This run uses the IHP SG13G2 PDK with a modified .lib file. The gates' delay, capacitance and power values were changed, so the results differ from those of the original IHP SG13G2. The other PDK files (.lef, .gds, wire RC) are unchanged.

<file path="src/rtl/usb_pkg.sv">
// usb_pkg -- shared types and constants for the USB full-speed receive path.
//   rx_state_t : receive FSM states (IDLE, RCV, EOP, ERR)
//   LINE_*     : registered line-state encoding, {D+, D-}
//   SYNC_BYTE  : SYNC pattern as assembled LSB-first
//   STUFF_LIMIT: consecutive 1s after which a stuffed 0 follows
package usb_pkg;

  typedef enum logic [1:0] {
    IDLE = 2'd0,
    RCV  = 2'd1,
    EOP  = 2'd2,
    ERR  = 2'd3
  } rx_state_t;

  localparam logic [1:0] LINE_SE0 = 2'b00;
  localparam logic [1:0] LINE_K   = 2'b01;
  localparam logic [1:0] LINE_J   = 2'b10;

  localparam logic [7:0] SYNC_BYTE   = 8'h80;
  localparam int         STUFF_LIMIT = 6;

  function automatic logic is_jk(input logic [1:0] l);
    return (l == LINE_J) || (l == LINE_K);
  endfunction

endpackage

</file>
<file path="src/rtl/usb_rx_edge_sync.sv">
// usb_rx_edge_sync -- pad synchroniser and J/K edge detector.
//   clk, n_rst       : clock, async active-low reset
//   d_plus, d_minus  : raw asynchronous pad inputs
//   line             : registered line state (LINE_J / LINE_K / LINE_SE0)
//   jk_edge          : one-cycle pulse, aligned with line, on a J<->K change
// Pad to line/jk_edge latency is 3 clocks (2 sync flops + 1 line register).
module usb_rx_edge_sync
  import usb_pkg::*;
(
  input  logic       clk,
  input  logic       n_rst,
  input  logic       d_plus,
  input  logic       d_minus,
  output logic [1:0] line,
  output logic       jk_edge
);

  logic [1:0] dp_ff, dm_ff;
  logic [1:0] line_next;

  // (1,1) is illegal on the bus and is folded into SE0
  always_comb begin
    line_next = {dp_ff[1], dm_ff[1]};
    if (dp_ff[1] && dm_ff[1]) line_next = LINE_SE0;
  end

  // Reset to J so leaving reset on an idle bus does not look like an edge
  always_ff @(posedge clk or negedge n_rst) begin
    if (!n_rst) begin
      dp_ff   <= 2'b11;
      dm_ff   <= 2'b00;
      line    <= LINE_J;
      jk_edge <= 1'b0;
    end else begin
      dp_ff   <= {dp_ff[0], d_plus};
      dm_ff   <= {dm_ff[0], d_minus};
      line    <= line_next;
      jk_edge <= is_jk(line_next) && is_jk(line) && (line_next != line);
    end
  end

endmodule

</file>
<file path="src/rtl/usb_rx_bit_timer.sv">
// usb_rx_bit_timer -- USB full-speed receive bit timing and byte recovery.
// Oversamples the line at CLKS_PER_BIT clocks per bit, re-centres the sample
// point on every J/K edge, NRZI-decodes, removes stuffed bits and assembles
// bytes LSB-first, then checks the SE0,SE0,J end-of-packet.
//   clk, n_rst        : clock, async active-low reset
//   d_plus, d_minus   : raw pads (asynchronous)
//   rx_en             : low forces IDLE and blocks new packets
//   rx_clr            : sync clear of rx_error/byte_count, back to IDLE
//   byte_out          : last assembled data byte (held)
//   byte_ready        : one-cycle strobe for byte_out
//   byte_count        : data bytes received in this packet
//   eop               : one-cycle strobe on a clean end-of-packet
//   rx_active         : packet in progress
//   rx_error          : sticky error flag
// Build option USB_RX_SYNC_CHECK_EN: when defined, the first 8 decoded bits
// must be the SYNC pattern and are not delivered; when undefined they are
// delivered and counted like any data byte.
module usb_rx_bit_timer
  import usb_pkg::*;
#(
  parameter int CLKS_PER_BIT = 8,
  parameter int MAX_BYTES    = 64
) (
  input  logic       clk,
  input  logic       n_rst,
  input  logic       d_plus,
  input  logic       d_minus,
  input  logic       rx_en,
  input  logic       rx_clr,
  output logic [7:0] byte_out,
  output logic       byte_ready,
  output logic [6:0] byte_count,
  output logic       eop,
  output logic       rx_active,
  output logic       rx_error
);

`ifdef USB_RX_SYNC_CHECK_EN
  localparam bit SYNC_CHECK = 1'b1;
`else
  localparam bit SYNC_CHECK = 1'b0;
`endif

  localparam int            PW   = $clog2(CLKS_PER_BIT);
  localparam logic [PW-1:0] HALF = PW'(CLKS_PER_BIT / 2);
  localparam logic [PW-1:0] LAST = PW'(CLKS_PER_BIT - 1);

  logic [1:0]    line;
  logic          jk_edge;

  rx_state_t     state;
  logic [PW-1:0] phase;
  logic [PW-1:0] j_cnt;
  logic [1:0]    prev_lvl;
  logic [2:0]    ones;
  logic [2:0]    bit_cnt;
  logic [7:0]    shreg;
  logic          sync_done;
  logic          eop_two;

  logic          strobe, dbit;
  logic [7:0]    byte_full;
  logic          fault, keep_bit, deliver, to_eop, eop_done;

  usb_rx_edge_sync u_edge (
    .clk     (clk),
    .n_rst   (n_rst),
    .d_plus  (d_plus),
    .d_minus (d_minus),
    .line    (line),
    .jk_edge (jk_edge)
  );

  assign strobe    = (phase == HALF);
  assign dbit      = (line == prev_lvl);   // NRZI: no change means 1
  assign byte_full = {dbit, shreg[7:1]};

  // Decide what the current strobe means; the register block only applies it.
  always_comb begin
    fault    = 1'b0;
    keep_bit = 1'b0;
    deliver  = 1'b0;
    to_eop   = 1'b0;
    eop_done = 1'b0;
    if (strobe) begin
      case (state)
        RCV: begin
          if (!is_jk(line)) begin
            // SE0 is only legal on a byte boundary after SYNC
            if (bit_cnt != 3'd0 || (SYNC_CHECK && !sync_done)) fault = 1'b1;
            else                                              to_eop = 1'b1;
          end else if (ones == 3'(STUFF_LIMIT)) begin
            fault = dbit;                  // stuffed bit must be 0; 0 is dropped
          end else begin
            keep_bit = 1'b1;
            if (bit_cnt == 3'd7) begin
              if (SYNC_CHECK && !sync_done)         fault   = (byte_full != SYNC_BYTE);
              else if (byte_count == 7'(MAX_BYTES)) fault   = 1'b1;
              else                                  deliver = 1'b1;
            end
          end
        end
        EOP: begin
          if (!eop_two)              fault    = (line != LINE_SE0);
          else if (line == LINE_J)   eop_done = 1'b1;
          else                       fault    = 1'b1;
        end
        default: ;
      endcase
    end
  end

  always_ff @(posedge clk or negedge n_rst) begin
    if (!n_rst) begin
      state      <= IDLE;
      phase      <= '0;
      j_cnt      <= '0;
      prev_lvl   <= LINE_J;
      ones       <= 3'd0;
      bit_cnt    <= 3'd0;
      shreg      <= 8'h00;
      sync_done  <= 1'b0;
      eop_two    <= 1'b0;
      byte_out   <= 8'h00;
      byte_ready <= 1'b0;
      byte_count <= 7'd0;
      eop        <= 1'b0;
      rx_active  <= 1'b0;
      rx_error   <= 1'b0;
    end else begin
      byte_ready <= 1'b0;
      eop        <= 1'b0;
      if (rx_clr) begin
        state      <= IDLE;
        rx_active  <= 1'b0;
        rx_error   <= 1'b0;
        byte_count <= 7'd0;
      end else if (!rx_en) begin
        state     <= IDLE;
        rx_active <= 1'b0;
      end else begin
        if (state == RCV || state == EOP)
          phase <= (jk_edge || phase == LAST) ? '0 : phase + PW'(1);

        if (fault) begin
          state     <= ERR;
          rx_active <= 1'b0;
          rx_error  <= 1'b1;
          j_cnt     <= '0;
        end else begin
          case (state)
            IDLE: begin
              if (jk_edge && line == LINE_K) begin
                state      <= RCV;
                rx_active  <= 1'b1;
                rx_error   <= 1'b0;
                byte_count <= 7'd0;
                phase      <= '0;
                prev_lvl   <= LINE_J;
                ones       <= 3'd0;
                bit_cnt    <= 3'd0;
                sync_done  <= 1'b0;
              end
            end
            RCV: begin
              if (to_eop) begin
                state   <= EOP;
                eop_two <= 1'b0;
              end else if (strobe) begin
                prev_lvl <= line;
                if (keep_bit) begin
                  ones    <= dbit ? ones + 3'd1 : 3'd0;
                  shreg   <= byte_full;
                  bit_cnt <= bit_cnt + 3'd1;
                  if (bit_cnt == 3'd7) sync_done <= 1'b1;
                  if (deliver) begin
                    byte_out   <= byte_full;
                    byte_ready <= 1'b1;
                    byte_count <= byte_count + 7'd1;
                  end
                end else begin
                  ones <= 3'd0;
                end
              end
            end
            EOP: begin
              if (eop_done) begin
                eop       <= 1'b1;
                rx_active <= 1'b0;
                state     <= IDLE;
              end else if (strobe) begin
                eop_two <= 1'b1;
              end
            end
            ERR: begin
              // leave only after a full bit time of idle J
              if (line == LINE_J) begin
                if (j_cnt == LAST) state <= IDLE;
                else               j_cnt <= j_cnt + PW'(1);
              end else begin
                j_cnt <= '0;
              end
            end
            default: state <= IDLE;
          endcase
        end
      end
    end
  end

endmodule

</file>
<file path="config.mk">
export PLATFORM = ihp-sg13g2
export DESIGN_NAME = usb_rx_bit_timer
export DESIGN_NICKNAME = d
export VERILOG_FILES = /design/src/rtl/usb_pkg.sv /design/src/rtl/usb_rx_edge_sync.sv /design/src/rtl/usb_rx_bit_timer.sv
export SDC_FILE = /design/constraint.sdc
export NUM_CORES = 1
export LEC_CHECK = 0
export ABC_AREA = 1
export BUFFER_PORTS_ARGS = -buffer_cell sg13g2_buf_2
export CAP_MARGIN = 30
export CORE_MARGIN = 24
export CORE_UTILIZATION = 55
export CTS_CLUSTER_SIZE = 4
export DETAILED_ROUTE_END_ITERATION = 8
export GPL_TIMING_DRIVEN = 0
export LIB_FILES = /design/modified/sg13g2_stdcell_typ_1p20V_25C.lib
export PLACE_DENSITY = 0.82
export SYNTH_ARGS = -nofsm -noshare
export SYNTH_HDL_FRONTEND = slang
export SYNTH_SLANG_ARGS = --single-unit
</file>
<file path="constraint.sdc">
create_clock -name clk -period 1.7 [get_ports clk]
set_clock_uncertainty 0.15 [all_clocks]
set_input_delay 0.085 -clock clk [delete_from_list [all_inputs] [get_ports clk]]
set_output_delay 0.085 -clock clk [all_outputs]
set_load 0.1 [all_outputs]
</file>
<file path="ihp-sg13g2_excerpts/config.mk">
# Excerpt of ihp-sg13g2/config.mk
# A value set with ?= is a default, which the design's own settings replace.
export DONT_USE_CELLS += \
sg13g2_lgcp_1 \
sg13g2_sighold \
sg13g2_slgcp_1 \
sg13g2_dfrbp_2
export CORE_MARGIN ?= 17.5
export PLACE_DENSITY ?= 0.65
export MIN_ROUTING_LAYER    ?= Metal2
export MAX_ROUTING_LAYER    ?= Metal5
</file>
<file path="ihp-sg13g2_excerpts/tech.lef">
# Excerpt of ihp-sg13g2/lef/sg13g2_tech.lef
LAYER Metal1
  TYPE ROUTING ;
  DIRECTION HORIZONTAL ;
  PITCH 0.42 ;
  WIDTH 0.16 ;
END Metal1
LAYER Metal2
  TYPE ROUTING ;
  DIRECTION VERTICAL ;
  PITCH 0.48 ;
  WIDTH 0.20 ;
END Metal2
LAYER Metal3
  TYPE ROUTING ;
  DIRECTION HORIZONTAL ;
  PITCH 0.42 ;
  WIDTH 0.20 ;
END Metal3
LAYER Metal4
  TYPE ROUTING ;
  DIRECTION VERTICAL ;
  PITCH 0.48 ;
  WIDTH 0.20 ;
END Metal4
LAYER Metal5
  TYPE ROUTING ;
  DIRECTION HORIZONTAL ;
  PITCH 0.42 ;
  WIDTH 0.20 ;
END Metal5
# Excerpt of ihp-sg13g2/lef/sg13g2_stdcell.lef
SITE CoreSite
  CLASS CORE ;
  SIZE 0.48 BY 3.78 ;
END CoreSite
</file>
<file path="ihp-sg13g2_excerpts/setRC.tcl">
# Excerpt of ihp-sg13g2/setRC.tcl
# kohm/um and pF/um, for estimates until the routed wires are extracted.
set_layer_rc -layer Metal2 -resistance 2.53519E-03 -capacitance 1.69121E-04
set_layer_rc -layer Metal3 -resistance 1.54329E-03 -capacitance 1.82832E-04
set_layer_rc -layer Metal4 -resistance 6.31424E-04 -capacitance 1.66454E-04
set_layer_rc -layer Metal5 -resistance 6.84051E-04 -capacitance 8.57431E-05
set_wire_rc -signal -resistance 2.07259E-03 -capacitance 1.73072E-04
set_wire_rc -clock -resistance 2.48603E-03 -capacitance 1.44812E-04
</file>
<file path="ihp-sg13g2_excerpts/modified/cells.lib">
/* modified .lib: these are not the original PDK's values */
/* An excerpt, not the whole library; the values are the modified ones that the flow read. It holds,
   for a selection of cell families, the type with the most total area after synthesis of run 1. It
   also covers part of the worst setup path after synthesis of run 1. Some of that path's arcs have
   their delay table, with only the index points near the path's slews and loads. Of an arc's
   conditions, only those that set its delay on the path are kept. Further tables are examples, with
   their first few index points only. Other cells, attributes and tables are omitted. */
/* /design/modified/sg13g2_stdcell_typ_1p20V_25C.lib (modified) */
library (sg13g2_stdcell_typ_1p20V_25C) {
  delay_model : table_lookup;
  capacitive_load_unit (1,pf);
  leakage_power_unit : "1pW";
  time_unit : "1ns";
  voltage_unit : "1V";
  input_threshold_pct_fall : 50;
  input_threshold_pct_rise : 50;
  nom_voltage : 1.2;
  output_threshold_pct_fall : 50;
  output_threshold_pct_rise : 50;
  slew_lower_threshold_pct_fall : 20;
  slew_lower_threshold_pct_rise : 20;
  slew_upper_threshold_pct_fall : 80;
  slew_upper_threshold_pct_rise : 80;
  power_lut_template (POWER_7x7ds1) {
    variable_1 : input_transition_time;
    variable_2 : total_output_net_capacitance;
  }
  lu_table_template (TIMING_DELAY_7x7ds1) {
    variable_1 : input_net_transition;
    variable_2 : total_output_net_capacitance;
  }
  power_lut_template (passive_POWER_7x1ds1) {
    variable_1 : input_transition_time;
  }
  cell (sg13g2_a21oi_1) {
    area : 9.072;
    cell_leakage_power : 274.745;
    pin (Y) {
      direction : "output";
      function : "!((A1*A2)+B1)";
    }
    pin (A1) {
      direction : "input";
      capacitance : 0.00298378;
    }
    pin (A2) {
      direction : "input";
      capacitance : 0.003019;
    }
    pin (B1) {
      direction : "input";
      capacitance : 0.00284951;
    }
  }
  cell (sg13g2_a21oi_2) {
    area : 14.5152;
    pin (Y) {
      direction : "output";
      function : "!((A1*A2)+B1)";
      timing () {
        related_pin : "B1";
        timing_sense : negative_unate;
        timing_type : combinational;
        when : "(A1 * !A2)";
        cell_rise (TIMING_DELAY_7x7ds1) {
          index_1 ("0.0966, 0.174");
          index_2 ("0.001, 0.0468, 0.078");
          values ( \
            "0.0495407, 0.159326, 0.227401", \
            "0.0608767, 0.184751, 0.253618" \
          );
        }
      }
    }
    pin (A1) {
      direction : "input";
      capacitance : 0.00575491;
    }
    pin (A2) {
      direction : "input";
      capacitance : 0.00601948;
    }
    pin (B1) {
      direction : "input";
      capacitance : 0.00558371;
    }
  }
  cell (sg13g2_and2_1) {
    area : 9.072;
    cell_leakage_power : 356.41;
    pin (X) {
      direction : "output";
      function : "(A*B)";
      timing () {
        related_pin : "A";
        timing_sense : positive_unate;
        timing_type : combinational;
        cell_rise (TIMING_DELAY_7x7ds1) {
          index_1 ("0.0186, 0.0966, 0.174");
          index_2 ("0.001, 0.0234, 0.039");
          values ( \
            "0.0656345, 0.133731, 0.176997", \
            "0.0975023, 0.166563, 0.209753", \
            "0.118415, 0.188293, 0.231708" \
          );
        }
      }
    }
    pin (A) {
      direction : "input";
      capacitance : 0.0020849;
    }
    pin (B) {
      direction : "input";
      capacitance : 0.00207962;
    }
  }
  cell (sg13g2_buf_8) {
    area : 23.5872;
    cell_leakage_power : 1399.23;
    pin (X) {
      direction : "output";
      function : "A";
      timing () {
        related_pin : "A";
        timing_sense : positive_unate;
        timing_type : combinational;
        cell_rise (TIMING_DELAY_7x7ds1) {
          index_1 ("0.0966, 0.174");
          index_2 ("0.001, 0.1872, 0.312");
          values ( \
            "0.0711957, 0.127448, 0.160674", \
            "0.0898898, 0.147635, 0.180789" \
          );
        }
      }
    }
    pin (A) {
      direction : "input";
      capacitance : 0.00616736;
    }
  }
  cell (sg13g2_dfrbpq_1) {
    area : 48.9888;
    cell_leakage_power : 1199.71;
    pin (Q) {
      direction : "output";
      function : "IQ";
      timing () {
        related_pin : "CLK";
        timing_sense : non_unate;
        timing_type : rising_edge;
        cell_rise (TIMING_DELAY_7x7ds1) {
          index_1 ("0.0186, 0.0966");
          index_2 ("0.108, 0.18");
          values ( \
            "0.565792, 0.812772", \
            "0.612891, 0.860028" \
          );
        }
      }
    }
    pin (CLK) {
      direction : "input";
      capacitance : 0.00221574;
      internal_power () {
        rise_power (passive_POWER_7x1ds1) {
          index_1 ("0.0186, 0.0966");
          values ( \
            "0.0180063, 0.0173766" \
          );
        }
      }
    }
    pin (D) {
      direction : "input";
      capacitance : 0.0011357;
    }
    pin (RESET_B) {
      direction : "input";
      capacitance : 0.00406933;
    }
    ff (IQ,IQN) {
      clear : "RESET_B'";
      clocked_on : "CLK";
      next_state : "D";
    }
  }
  cell (sg13g2_inv_1) {
    area : 5.4432;
    cell_leakage_power : 174.519;
    pin (Y) {
      direction : "output";
      function : "!(A)";
      timing () {
        related_pin : "A";
        timing_sense : negative_unate;
        timing_type : combinational;
        cell_rise (TIMING_DELAY_7x7ds1) {
          index_1 ("0.0186, 0.0966, 0.174");
          index_2 ("0.001, 0.0234, 0.039");
          values ( \
            "0.0185082, 0.0764072, 0.115323", \
            "0.0358501, 0.114641, 0.155108", \
            "0.0445134, 0.144927, 0.190113" \
          );
        }
      }
      internal_power () {
        related_pin : "A";
        rise_power (POWER_7x7ds1) {
          index_1 ("0.0186, 0.0966, 0.174");
          index_2 ("0.001, 0.0234, 0.039");
          values ( \
            "0.00160947, 0.00206968, 0.00206335", \
            "0.001609, 0.0018135, 0.00189476", \
            "0.00180348, 0.00175446, 0.00180355" \
          );
        }
      }
    }
    pin (A) {
      direction : "input";
      capacitance : 0.00229396;
    }
  }
  cell (sg13g2_nand2_1) {
    area : 7.2576;
    cell_leakage_power : 132.43;
    pin (Y) {
      direction : "output";
      function : "!(A*B)";
      timing () {
        related_pin : "A";
        timing_sense : negative_unate;
        timing_type : combinational;
        cell_rise (TIMING_DELAY_7x7ds1) {
          index_1 ("0.0966, 0.174, 0.3294");
          index_2 ("0.001, 0.0234");
          values ( \
            "0.0489503, 0.145055", \
            "0.0606808, 0.182905", \
            "0.0754151, 0.241567" \
          );
        }
      }
      internal_power () {
        related_pin : "B";
        rise_power (POWER_7x7ds1) {
          index_1 ("0.0186, 0.0966, 0.174");
          index_2 ("0.001, 0.0234");
          values ( \
            "0.00226342, 0.00243461", \
            "0.00208641, 0.00227666", \
            "0.0022214, 0.0022051" \
          );
        }
      }
    }
    pin (A) {
      direction : "input";
      capacitance : 0.00196243;
    }
    pin (B) {
      direction : "input";
      capacitance : 0.00202512;
    }
  }
  cell (sg13g2_nor2_1) {
    area : 7.2576;
    cell_leakage_power : 190.724;
    pin (Y) {
      direction : "output";
      function : "!(A+B)";
      timing () {
        related_pin : "B";
        timing_sense : negative_unate;
        timing_type : combinational;
        cell_fall (TIMING_DELAY_7x7ds1) {
          index_1 ("0.0186, 0.0966, 0.174, 0.3294, 0.6408, 1.263");
          index_2 ("0.001, 0.0234");
          values ( \
            "0.0230356, 0.0774276", \
            "0.0453563, 0.12577", \
            "0.0572708, 0.161865", \
            "0.0723127, 0.215837", \
            "0.0916899, 0.294824", \
            "0.114471, 0.403626" \
          );
        }
      }
    }
    pin (A) {
      direction : "input";
      capacitance : 0.00270621;
    }
    pin (B) {
      direction : "input";
      capacitance : 0.00259796;
    }
  }
  cell (sg13g2_o21ai_1) {
    area : 9.072;
    cell_leakage_power : 216.554;
    pin (Y) {
      direction : "output";
      function : "!((A1+A2)*B1)";
      timing () {
        related_pin : "A2";
        timing_sense : negative_unate;
        timing_type : combinational;
        cell_rise (TIMING_DELAY_7x7ds1) {
          index_1 ("0.0186, 0.0966, 0.174");
          index_2 ("0.001, 0.0234");
          values ( \
            "0.046787, 0.173091", \
            "0.0703179, 0.201594", \
            "0.0868336, 0.229436" \
          );
        }
      }
    }
    pin (A1) {
      direction : "input";
      capacitance : 0.0028321;
    }
    pin (A2) {
      direction : "input";
      capacitance : 0.0028061;
    }
    pin (B1) {
      direction : "input";
      capacitance : 0.00269609;
    }
  }
  cell (sg13g2_or2_1) {
    area : 9.072;
    cell_leakage_power : 172.343;
    pin (X) {
      direction : "output";
      function : "(A+B)";
      timing () {
        related_pin : "A";
        timing_sense : positive_unate;
        timing_type : combinational;
        cell_rise (TIMING_DELAY_7x7ds1) {
          index_1 ("0.0186, 0.0966");
          index_2 ("0.001, 0.0234");
          values ( \
            "0.0586214, 0.127235", \
            "0.0972716, 0.166429" \
          );
        }
      }
    }
    pin (A) {
      direction : "input";
      capacitance : 0.00170344;
    }
    pin (B) {
      direction : "input";
      capacitance : 0.00158501;
    }
  }
  cell (sg13g2_xnor2_1) {
    area : 14.5152;
    cell_leakage_power : 260.988;
    pin (Y) {
      direction : "output";
      function : "!(A^B)";
      timing () {
        related_pin : "A";
        timing_sense : non_unate;
        timing_type : combinational;
        cell_rise (TIMING_DELAY_7x7ds1) {
          index_1 ("0.0186, 0.0966, 0.174");
          index_2 ("0.001, 0.0234");
          values ( \
            "0.0630995, 0.216241", \
            "0.0950478, 0.253556", \
            "0.114895, 0.285786" \
          );
        }
      }
    }
    pin (A) {
      direction : "input";
      capacitance : 0.00382282;
    }
    pin (B) {
      direction : "input";
      capacitance : 0.00346005;
    }
  }
}
</file>
# results with the modified .lib
# Use of the excerpt's cells after synthesis of run 1
# synth_cells_by_type
cell	n	area_um2
dfrbpq_1	50	2449.4
nand2_1	45	326.6
inv_1	49	266.7
a21oi_1	29	263.1
o21ai_1	29	263.1
nor2_1	35	254.0
buf_8	2	47.2
a21oi_2	3	43.5
xnor2_1	3	43.5
and2_1	1	9.1
or2_1	1	9.1
types not in the excerpt (14)	53	527.9
total	300	4503.2

# Cell delays on the worst setup path before layout of run 1
# OpenSTA, ideal clock, no wires.
# synth_launch
path_type	register to register
launch_clock_arrival_ns	0.0000
# synth_arcs
cell	arc	edge_in_out	input_slew_ns	fanout	load_cap_pF	cell_delay_ns
dfrbpq_1	CLK->Q	rise->rise	0.0000	5	0.1156	0.5806
nor2_1	B->Y	rise->fall	0.5863	2	0.0047	0.1202
nand2_1	A->Y	fall->rise	0.1074	1	0.0027	0.0580
nor2_1	B->Y	rise->fall	0.0442	3	0.0072	0.0478
nand2_1	B->Y	fall->rise	0.0518	1	0.0031	0.0493
a21oi_1	A2->Y	rise->fall	0.0365	1	0.0026	0.0431
o21ai_1	A2->Y	fall->rise	0.0303	7	0.0162	0.1364
nand3_1	A->Y	rise->fall	0.1546	4	0.0172	0.2226
nor2b_2	A->Y	fall->rise	0.1984	7	0.0209	0.1497
buf_8	A->X	rise->rise	0.1340	10	0.0437	0.0933
nor2_2	B->Y	rise->fall	0.0303	1	0.0054	0.0302
a21oi_2	B1->Y	fall->rise	0.1024	1	0.0011	0.0507
# synth_capture
t_arrival_ns	1.5819
required_time_ns	1.3934
slack_ns	-0.1885

# results with the modified .lib
==> impl_metrics.csv, run 1 <==
group,metric,value,unit
synth,synth_comb_area_leader,"simple AND/OR/NAND/NOR gates",
clock_network,cts-root-buf,"buf_4",
sta,worst_slew_pin_slew,202,ps
floorplanning,core.rowCount,23,
detailed_routing,viasPerCell,5.80,
setup_path,worstPathArrival,1460,ps
sta,drv_fanout,0,
detailed_routing,dr.pass1.iters,6,
synth,synth_area,4500,µm²
floorplanning,core_region_area,7850,µm²
setup_path,criticalPathCategory,"flip-flop to flip-flop",
sta,setup_viol,0,
detailed_routing,routedWlPerCell,20.4,µm
detailed_routing,wirelength,7700,µm
grt,grtUsageTotal,5.60,%
synth,synth_top_area_cell,"dfrbpq_1",
detailed_routing,drt_iter0_drc,133,
cells_and_area,regArea,2470,µm²
sta,rsz0062_at_grt,"true",
sta,drv_slew,0,
run_status,status,"completed",
grt,grt_pass1_wl,12400,µm
sta,fin_crit,1590,ps
setup_path,cpMaxStageDelayCell,"dfrbpq_2",
cells_and_area,utilization,67.0,%
grt,antenna_found_initial,0,
cells_and_area,nFillCells,363,
cells_and_area,multiInputGateArea,1730,µm²
floorplanning,io_pins,25,
synth,ys_seq_area_share,54.4,%
synth,synth_top_cell_area_share,54.4,%
clock_network,clock_path_buffers,2,
synth,synth.most_common_cell,"dfrbpq_1",
grt,grt_pass1_vias,2142,
cells_and_area,fin_cells,377,
synth,syn_nets,306,
placement,dp_hpwl,5700,µm
setup_path,crit_path_frequent_cell,"buf_1",
cells_and_area,drive_gt1_share,21.0,%
synth,synthTopCellsByArea,"dfrbpq_1, nand2_1, inv_1",
power,cellLeakagePower,522,nW
floorplanning,num_tap_cells,0,
placement,dp.cells,337,
setup_path,crit_chain,"buf_1 > nor2_2 > inv_1 > o21ai_1 > inv_1 > o21ai_1 > buf_1 > buf_1 > nand4_1 > buf_1 > buf_2 > o21ai_1 > nand2_1",
synth,synth_common_cells,"dfrbpq_1, inv_1, nand2_1",
setup_path,required,1570,ps
clock_network,path_clk_slew,40,ps
clock_network,cts_tree,"built",
placement,port_buffers,24,
floorplanning,die_area,19200,µm²
synth,synth-xor-area-share,1.29,%
sta,fin_setup_tns,0,ps
detailed_routing,post-route-drc-count,0,
setup_path,cp_max_fo,8,
placement,dp_slack,-355,ps
setup_path,end_kind,"flip-flop",
placement,place_congestion,0.485,
synth,synth_compound_area_share,13.7,%
detailed_routing,drt.antenna.violating_nets,0,
synth,muxShareOfSynthArea,0,%
clock_network,cts_htree_levels,3,
sta,hold_slack,40.1,ps
grt,grt.overflow.total,0,
synth,synth_top_flop_cell,"dfrbpq_1",
floorplanning,die_y,138,µm
clock_network,cts_made_buffers,9,
power,ir_worst_vdd,4.48,mV
worst_hold_path,hold_class,"primary input to flip-flop",
setup_path,crit_path_max_incr_delay,240,ps
synth,ys_types,25,
clock_network,clock_latency,160,ps
grt,grt_max_degree,9,
sta,max_slew_margin,91.9,%
setup_path,critical_path.top_delay_family,"buffers and inverters",
sta,final.period_utilization,93.8,%
job,drv_cap,0,
detailed_routing,dr_total_vias,2188,
synth,synth_simple_gate_area_share,22.9,%
sta,hold_viol,0,
floorplanning,start_util,57.4,%
cells_and_area,antenna_cells,0,
setup_path,worst-path-buf-inv,7,
setup_path,start_kind,"flip-flop",
cells_and_area,nets,378,
power,powerDensity,759,nW/µm²
cells_and_area,area_growth,16.8,%
synth,avgSynthCellArea,15.0,µm²
synth,yosysWarnings,1,
clock_network,clock-sinks,50,
synth,synthCells,300,
synth,ys_ff_latch,50,
sta,max_freq,627,MHz
sta,layout_setup_ws,106,ps
floorplanning,fp.dieW,138,µm
[cells in the final DEF, fill, tap and decap left out, types with 4 or more instances in the layout]
cell type	n
inv_2	5
dfrbpq_1	40
nand2_2	6
o21ai_1	29
nor2_1	32
dfrbpq_2	10
buf_2	28
nand3_1	16
a21oi_1	29
nand2_1	45
buf_4	10
inv_1	53
dlygate4sd3_1	4
nor2_2	10
buf_1	31
[power breakdown]
group | internal (mW) | switching (mW)
Sequential | 3.00 | 0.0736
Clock | 0.274 | 0.227
Combinational | 0.181 | 0.232
Total | 3.46 | 0.532
[worst min-delay path: cells and delay by family]
family,cells,cell delay [ps]
AOI/OAI and AO/OA,3,170
buffers and inverters,1,50
[layout make-up]
type / instances / area share, %
inverter: 52 / 5.56
sequential: 50 / 46.9
clock buffer: 10 / 2.62
multi-input combinational: 194 / 32.9
buffer: 4 / 1.17
timing repair buffer: 61 / 10.2
clock inverter: 6 / 0.621
[flip-flops by register name, indices dropped and copies added (netlist names)]
signal / flops
rx_error: 1
state: 2
byte_out: 8
rx_active: 1
u_edge.jk_edge: 1
u_edge.dp_ff: 2
u_edge.line: 2
j_cnt: 3
shreg: 7
prev_lvl: 2
ones: 3
byte_ready: 1
u_edge.dm_ff: 2
bit_cnt: 3
eop_two: 1
phase: 3
byte_count: 7
eop: 1
[worst paths after layout]
kind	end	cells after the start	start	slack, ps
max	bit_cnt[0]$_DFFE_PN0P_	13	u_edge.line[0]$_DFF_PN0_	110
min	byte_count[3]$_DFFE_PN0P_	4	rx_en	40
max reg2reg	bit_cnt[0]$_DFFE_PN0P_	13	u_edge.line[0]$_DFF_PN0_	110
min reg2reg	u_edge.dm_ff[1]$_DFF_PN0_	0	u_edge.dm_ff[0]$_DFF_PN0_	90
max in group asynchronous	u_edge.dp_ff[1]$_DFF_PN1_	5	n_rst	930
min in group asynchronous	prev_lvl[1]$_DFFE_PN1P_	3	n_rst	120
[kinds of logic (layout without fill, tap and decap cells)]
logic type,Yosys count,in the layout
AOI/OAI and AO/OA,65,65
and+or+nand+nor,125,125
xor gates and xnor gates,4,4
buffers and inverters,56,133
DFF,50,50
[routing by layer]
| metal | part of all wire [%] | routed length, µm | global-route usage [%] | vias to the layer above |
|---|---|---|---|---|
| Metal1 | - | - | - | 1149 |
| Metal2 | 53 | 4110 | 14.5 | 981 |
| Metal3 | 43 | 3300 | 8.47 | 58 |
| Metal4 | 3.7 | 286 | 0.143 | 0 |
| Metal5 | 0 | 0 | 0 | - |
[repair_timing]
| action | 4_1_cts | 5_1_grt |
|---|---|---|
| pin swaps | 3 | 6 |
| endpoints found under the setup margin | 27 | 33 |
| resized for setup | 3 | 12 |
| setup buffers | 5 | 15 |
| hold endpoints to repair | 4 | 0 |
| hold buffers | 4 | 0 |
[stage by stage]
step	instance area [µm²]	power (mW)
floorplan	4520	3.35
global placement	4730	3.43
detailed placement	4830	3.46
CTS	5110	3.96
global route	5260	4.12
finish	5260	3.99
(Power assumes the default switching activity.)
==> inputs of run 2 (changes only) <==
--- a/config.mk
+++ b/config.mk
@@ -6,8 +6,8 @@
 export NUM_CORES = 1
 export LEC_CHECK = 0
-export ABC_AREA = 1
+export ABC_AREA = 0
 export BUFFER_PORTS_ARGS = -buffer_cell sg13g2_buf_2
 export CAP_MARGIN = 30
-export CORE_MARGIN = 24
+export CORE_MARGIN = 35
 export CORE_UTILIZATION = 55
 export CTS_CLUSTER_SIZE = 4
==> constraint.sdc (replaced) <==
create_clock -name clk -period 1.7 [get_ports clk]
set_clock_uncertainty 0.15 [all_clocks]
set_input_delay 0.34 -clock clk [delete_from_list [all_inputs] [get_ports clk]]
set_output_delay 0.34 -clock clk [all_outputs]
set_load 0.1 [all_outputs]
# results with the modified .lib
==> run 2 against run 1 <==
Critical path depth fell by 1. Sequential power shrank 15%. First-iteration DRC count down 38%. Power shrank 19%. Global-route usage is 1.5 points lower. Worst hold slack gained 49 ps. Utilization decreased by 1.5 points. Area after synthesis up 1.1%. Maximum frequency shrank 0.59%. Critical path type unchanged.
==> impl_metrics.csv, run 2 <==
group,metric,value,unit
detailed_routing,dr.pass1.iters,4,
worst_hold_path,hold_class,"flip-flop to flip-flop",
grt,grtUsageTotal,4.08,%
setup_path,rr_startpoint,"state[1]$_DFFE_PN0P_",
setup_path,r2r_cells,12,
cells_and_area,antenna_cells,0,
floorplanning,start_util,57.7,%
floorplanning,num_tap_cells,0,
placement,dp_hpwl,5780,µm
clock_network,hold_buffers,0,
clock_network,cts_htree_levels,3,
cells_and_area,top_register,"byte_out",
clock_network,cts_tree,"built",
synth,synth_top_flop_cell,"dfrbpq_1",
placement,dp_slack,-219,ps
detailed_routing,dr_total_vias,1972,
synth,synth_top_cell_area_share,53.8,%
setup_path,required,1560,ps
grt,grt_pass1_wl,12300,µm
power,finalPower,3.23,mW
detailed_routing,wirelength,7740,µm
grt,antenna_found_initial,0,
cells_and_area,largest_reg_flops,8,
cells_and_area,drive_gt1_share,18.9,%
sta,max_slew_margin,86.7,%
worst_hold_path,hold_start,"u_edge.dp_ff[0]$_DFF_PN1_",
sta,fin_setup_tns,0,ps
cells_and_area,largest_registers,"byte_out: 8 flops, byte_count: 7 flops, shreg: 7 flops",
clock_network,clock-sinks,50,
placement,port_buffers,23,
sta,setup_viol,0,
synth,synth_area,4550,µm²
grt,grt_pass1_vias,1943,
synth,yosysWarnings,1,
sta,drv_slew,0,
setup_path,ff2ff_setup_slack,100,ps
sta,worst_slew_pin_slew,335,ps
power,powerDensity,624,nW/µm²
sta,layout_setup_ws,96.2,ps
cells_and_area,mostFrequentLayoutCells,"dfrbpq_1, buf_2, buf_1",
synth,synth_top_area_cell,"dfrbpq_1",
clock_network,cts-root-buf,"buf_4",
synth,syn_nets,252,
setup_path,r2r-end,"byte_count[5]$_DFFE_PN0P_",
setup_path,criticalPathCategory,"flip-flop to flip-flop",
setup_path,end_kind,"flip-flop",
placement,dp.cells,283,
synth,synthTopCellsByArea,"dfrbpq_1, mux2_1, o21ai_1",
setup_path,crit_chain,"buf_16 > buf_4 > nand2b_2 > nor4_2 > buf_2 > buf_2 > nand3_1 > buf_4 > buf_8 > nor4_2 > xnor2_1 > nor2_1",
sta,hold_slack,89.5,ps
setup_path,cpMaxStageDelayCell,"dfrbpq_2",
clock_network,clock_path_buffers,2,
synth,synthCells,246,
synth,avgSynthCellArea,18.5,µm²
worst_hold_path,hold_end,"u_edge.dp_ff[1]$_DFF_PN1_",
power,ir_worst_vdd,5.49,mV
cells_and_area,nets,309,
detailed_routing,routedWlPerCell,25.2,µm
floorplanning,die_y,161,µm
cells_and_area,fin_cells,307,
setup_path,cp-startpoint,"state[1]$_DFFE_PN0P_",
clock_network,clock_latency,160,ps
placement,place_area,4870,µm²
cells_and_area,layout_commonest_cell,"dfrbpq_1",
placement,place_congestion,0.504,
floorplanning,core_region_area,7890,µm²
setup_path,worstPathArrival,1470,ps
sta,fin_crit,1600,ps
synth,synth_common_cells,"dfrbpq_1, o21ai_1, mux2_1",
floorplanning,io_pins,25,
synth,ys_types,34,
worst_hold_path,min_path_cells,0,
synth,ys_ff_latch,50,
detailed_routing,viasPerCell,6.42,
cells_and_area,nFillCells,361,
sta,max_freq,624,MHz
cells_and_area,area_growth,13.5,%
job,drv_cap,0,
setup_path,cp_max_fo,8,
sta,hold_viol,0,
clock_network,path_clk_slew,40,ps
floorplanning,die_area,25900,µm²
floorplanning,core.rowCount,23,
run_status,status,"completed",
synth,ys_seq_area_share,53.8,%
synth,synth.most_common_cell,"dfrbpq_1",
setup_path,start_kind,"flip-flop",
grt,grt_max_degree,9,
power,cellLeakagePower,545,nW
detailed_routing,post-route-drc-count,0,
detailed_routing,drt_iter0_drc,83,
sta,drv_fanout,0,
floorplanning,fp.dieW,161,µm
sta,final.period_utilization,94.3,%
cells_and_area,fin_area,5170,µm²
clock_network,cts_made_buffers,9,
grt,grt.overflow.total,0,
setup_path,crit_path_max_incr_delay,240,ps
detailed_routing,drt.antenna.violating_nets,0,
cells_and_area,utilization,65.5,%
[run 2: changes by cell type after synthesis, moves of 18 or more]
cell / before / now
inv_1: 49 / 12
nand2_1: 45 / 13
a21oi_1: 29 / 11
mux2_1: 0 / 20
nor2_1: 35 / 13
[run 2: worst max-delay path by stage]
| stage | end | depth (start not counted) |
|---|---|---|
| finish | byte_count[5]$_DFFE_PN0P_ | 12 |
| global route | byte_out[7]$_DFFE_PN0P_ | 11 |
| CTS | byte_count[5]$_DFFE_PN0P_ | 12 |
| detailed placement | byte_out[4]$_DFFE_PN0P_ | 10 |
| global placement | byte_out[4]$_DFFE_PN0P_ | 8 |
| floorplan | byte_count[6]$_DFFE_PN0P_ | 7 |
[run 2: worst max-delay path: cells and delay by family (launching register included)]
family,cells,cell delay (ps)
XOR/XNOR,1,140
buffers and inverters,6,410
AND/OR/NAND/NOR,5,520
flip-flops,1,240
[run 2: logic make-up (layout without fill, tap and decap cells)]
| kind of cell | count (synthesis) | after routing | share of synthesized area (%) |
|---|---|---|---|
| AND/OR/NAND/NOR | 96 | 96 | 20.3 |
| flip-flops | 50 | 50 | 53.8 |
| buffers and inverters | 26 | 87 | 5.34 |
| AO/OA/AOI/OAI | 45 | 45 | 9.72 |
| multiplexers | 20 | 20 | 7.97 |
| XOR/XNOR | 9 | 9 | 2.87 |
[run 2: layout make-up]
class	instances	area, µm²	area share (%)
flip-flops and latches	50	2460	47.6
plain buffers	14	178	3.44
repair buffers	46	406	7.87
multi-input cells	170	1900	36.7
clock inverters	6	32.7	0.632
inverters	12	65.3	1.26
clock buffers	9	131	2.53
[run 2: power breakdown]
part	switching, mW	internal, mW	total (mW)
sequential	0.00917	2.61	2.62
clock	0.221	0.265	0.486
combinational	0.0645	0.0526	0.117
[run 2: repair_timing]
| item | CTS | global route |
|---|---|---|
| endpoints found under the setup margin | 16 | 21 |
| endpoints found under the hold margin | 0 | 0 |
| setup buffers | 5 | 4 |
| pin swaps | 4 | 7 |
| gates resized for setup | 7 | 4 |
[run 2: metal layers]
| metal | part of all wire (%) | GRT usage, % | wire length (µm) |
|---|---|---|---|
| Metal2 | 51 | 10.0 | 3960 |
| Metal3 | 45 | 6.61 | 3510 |
| Metal4 | 3.5 | 0 | 269 |
| Metal5 | 0.10 | 0 | 8 |
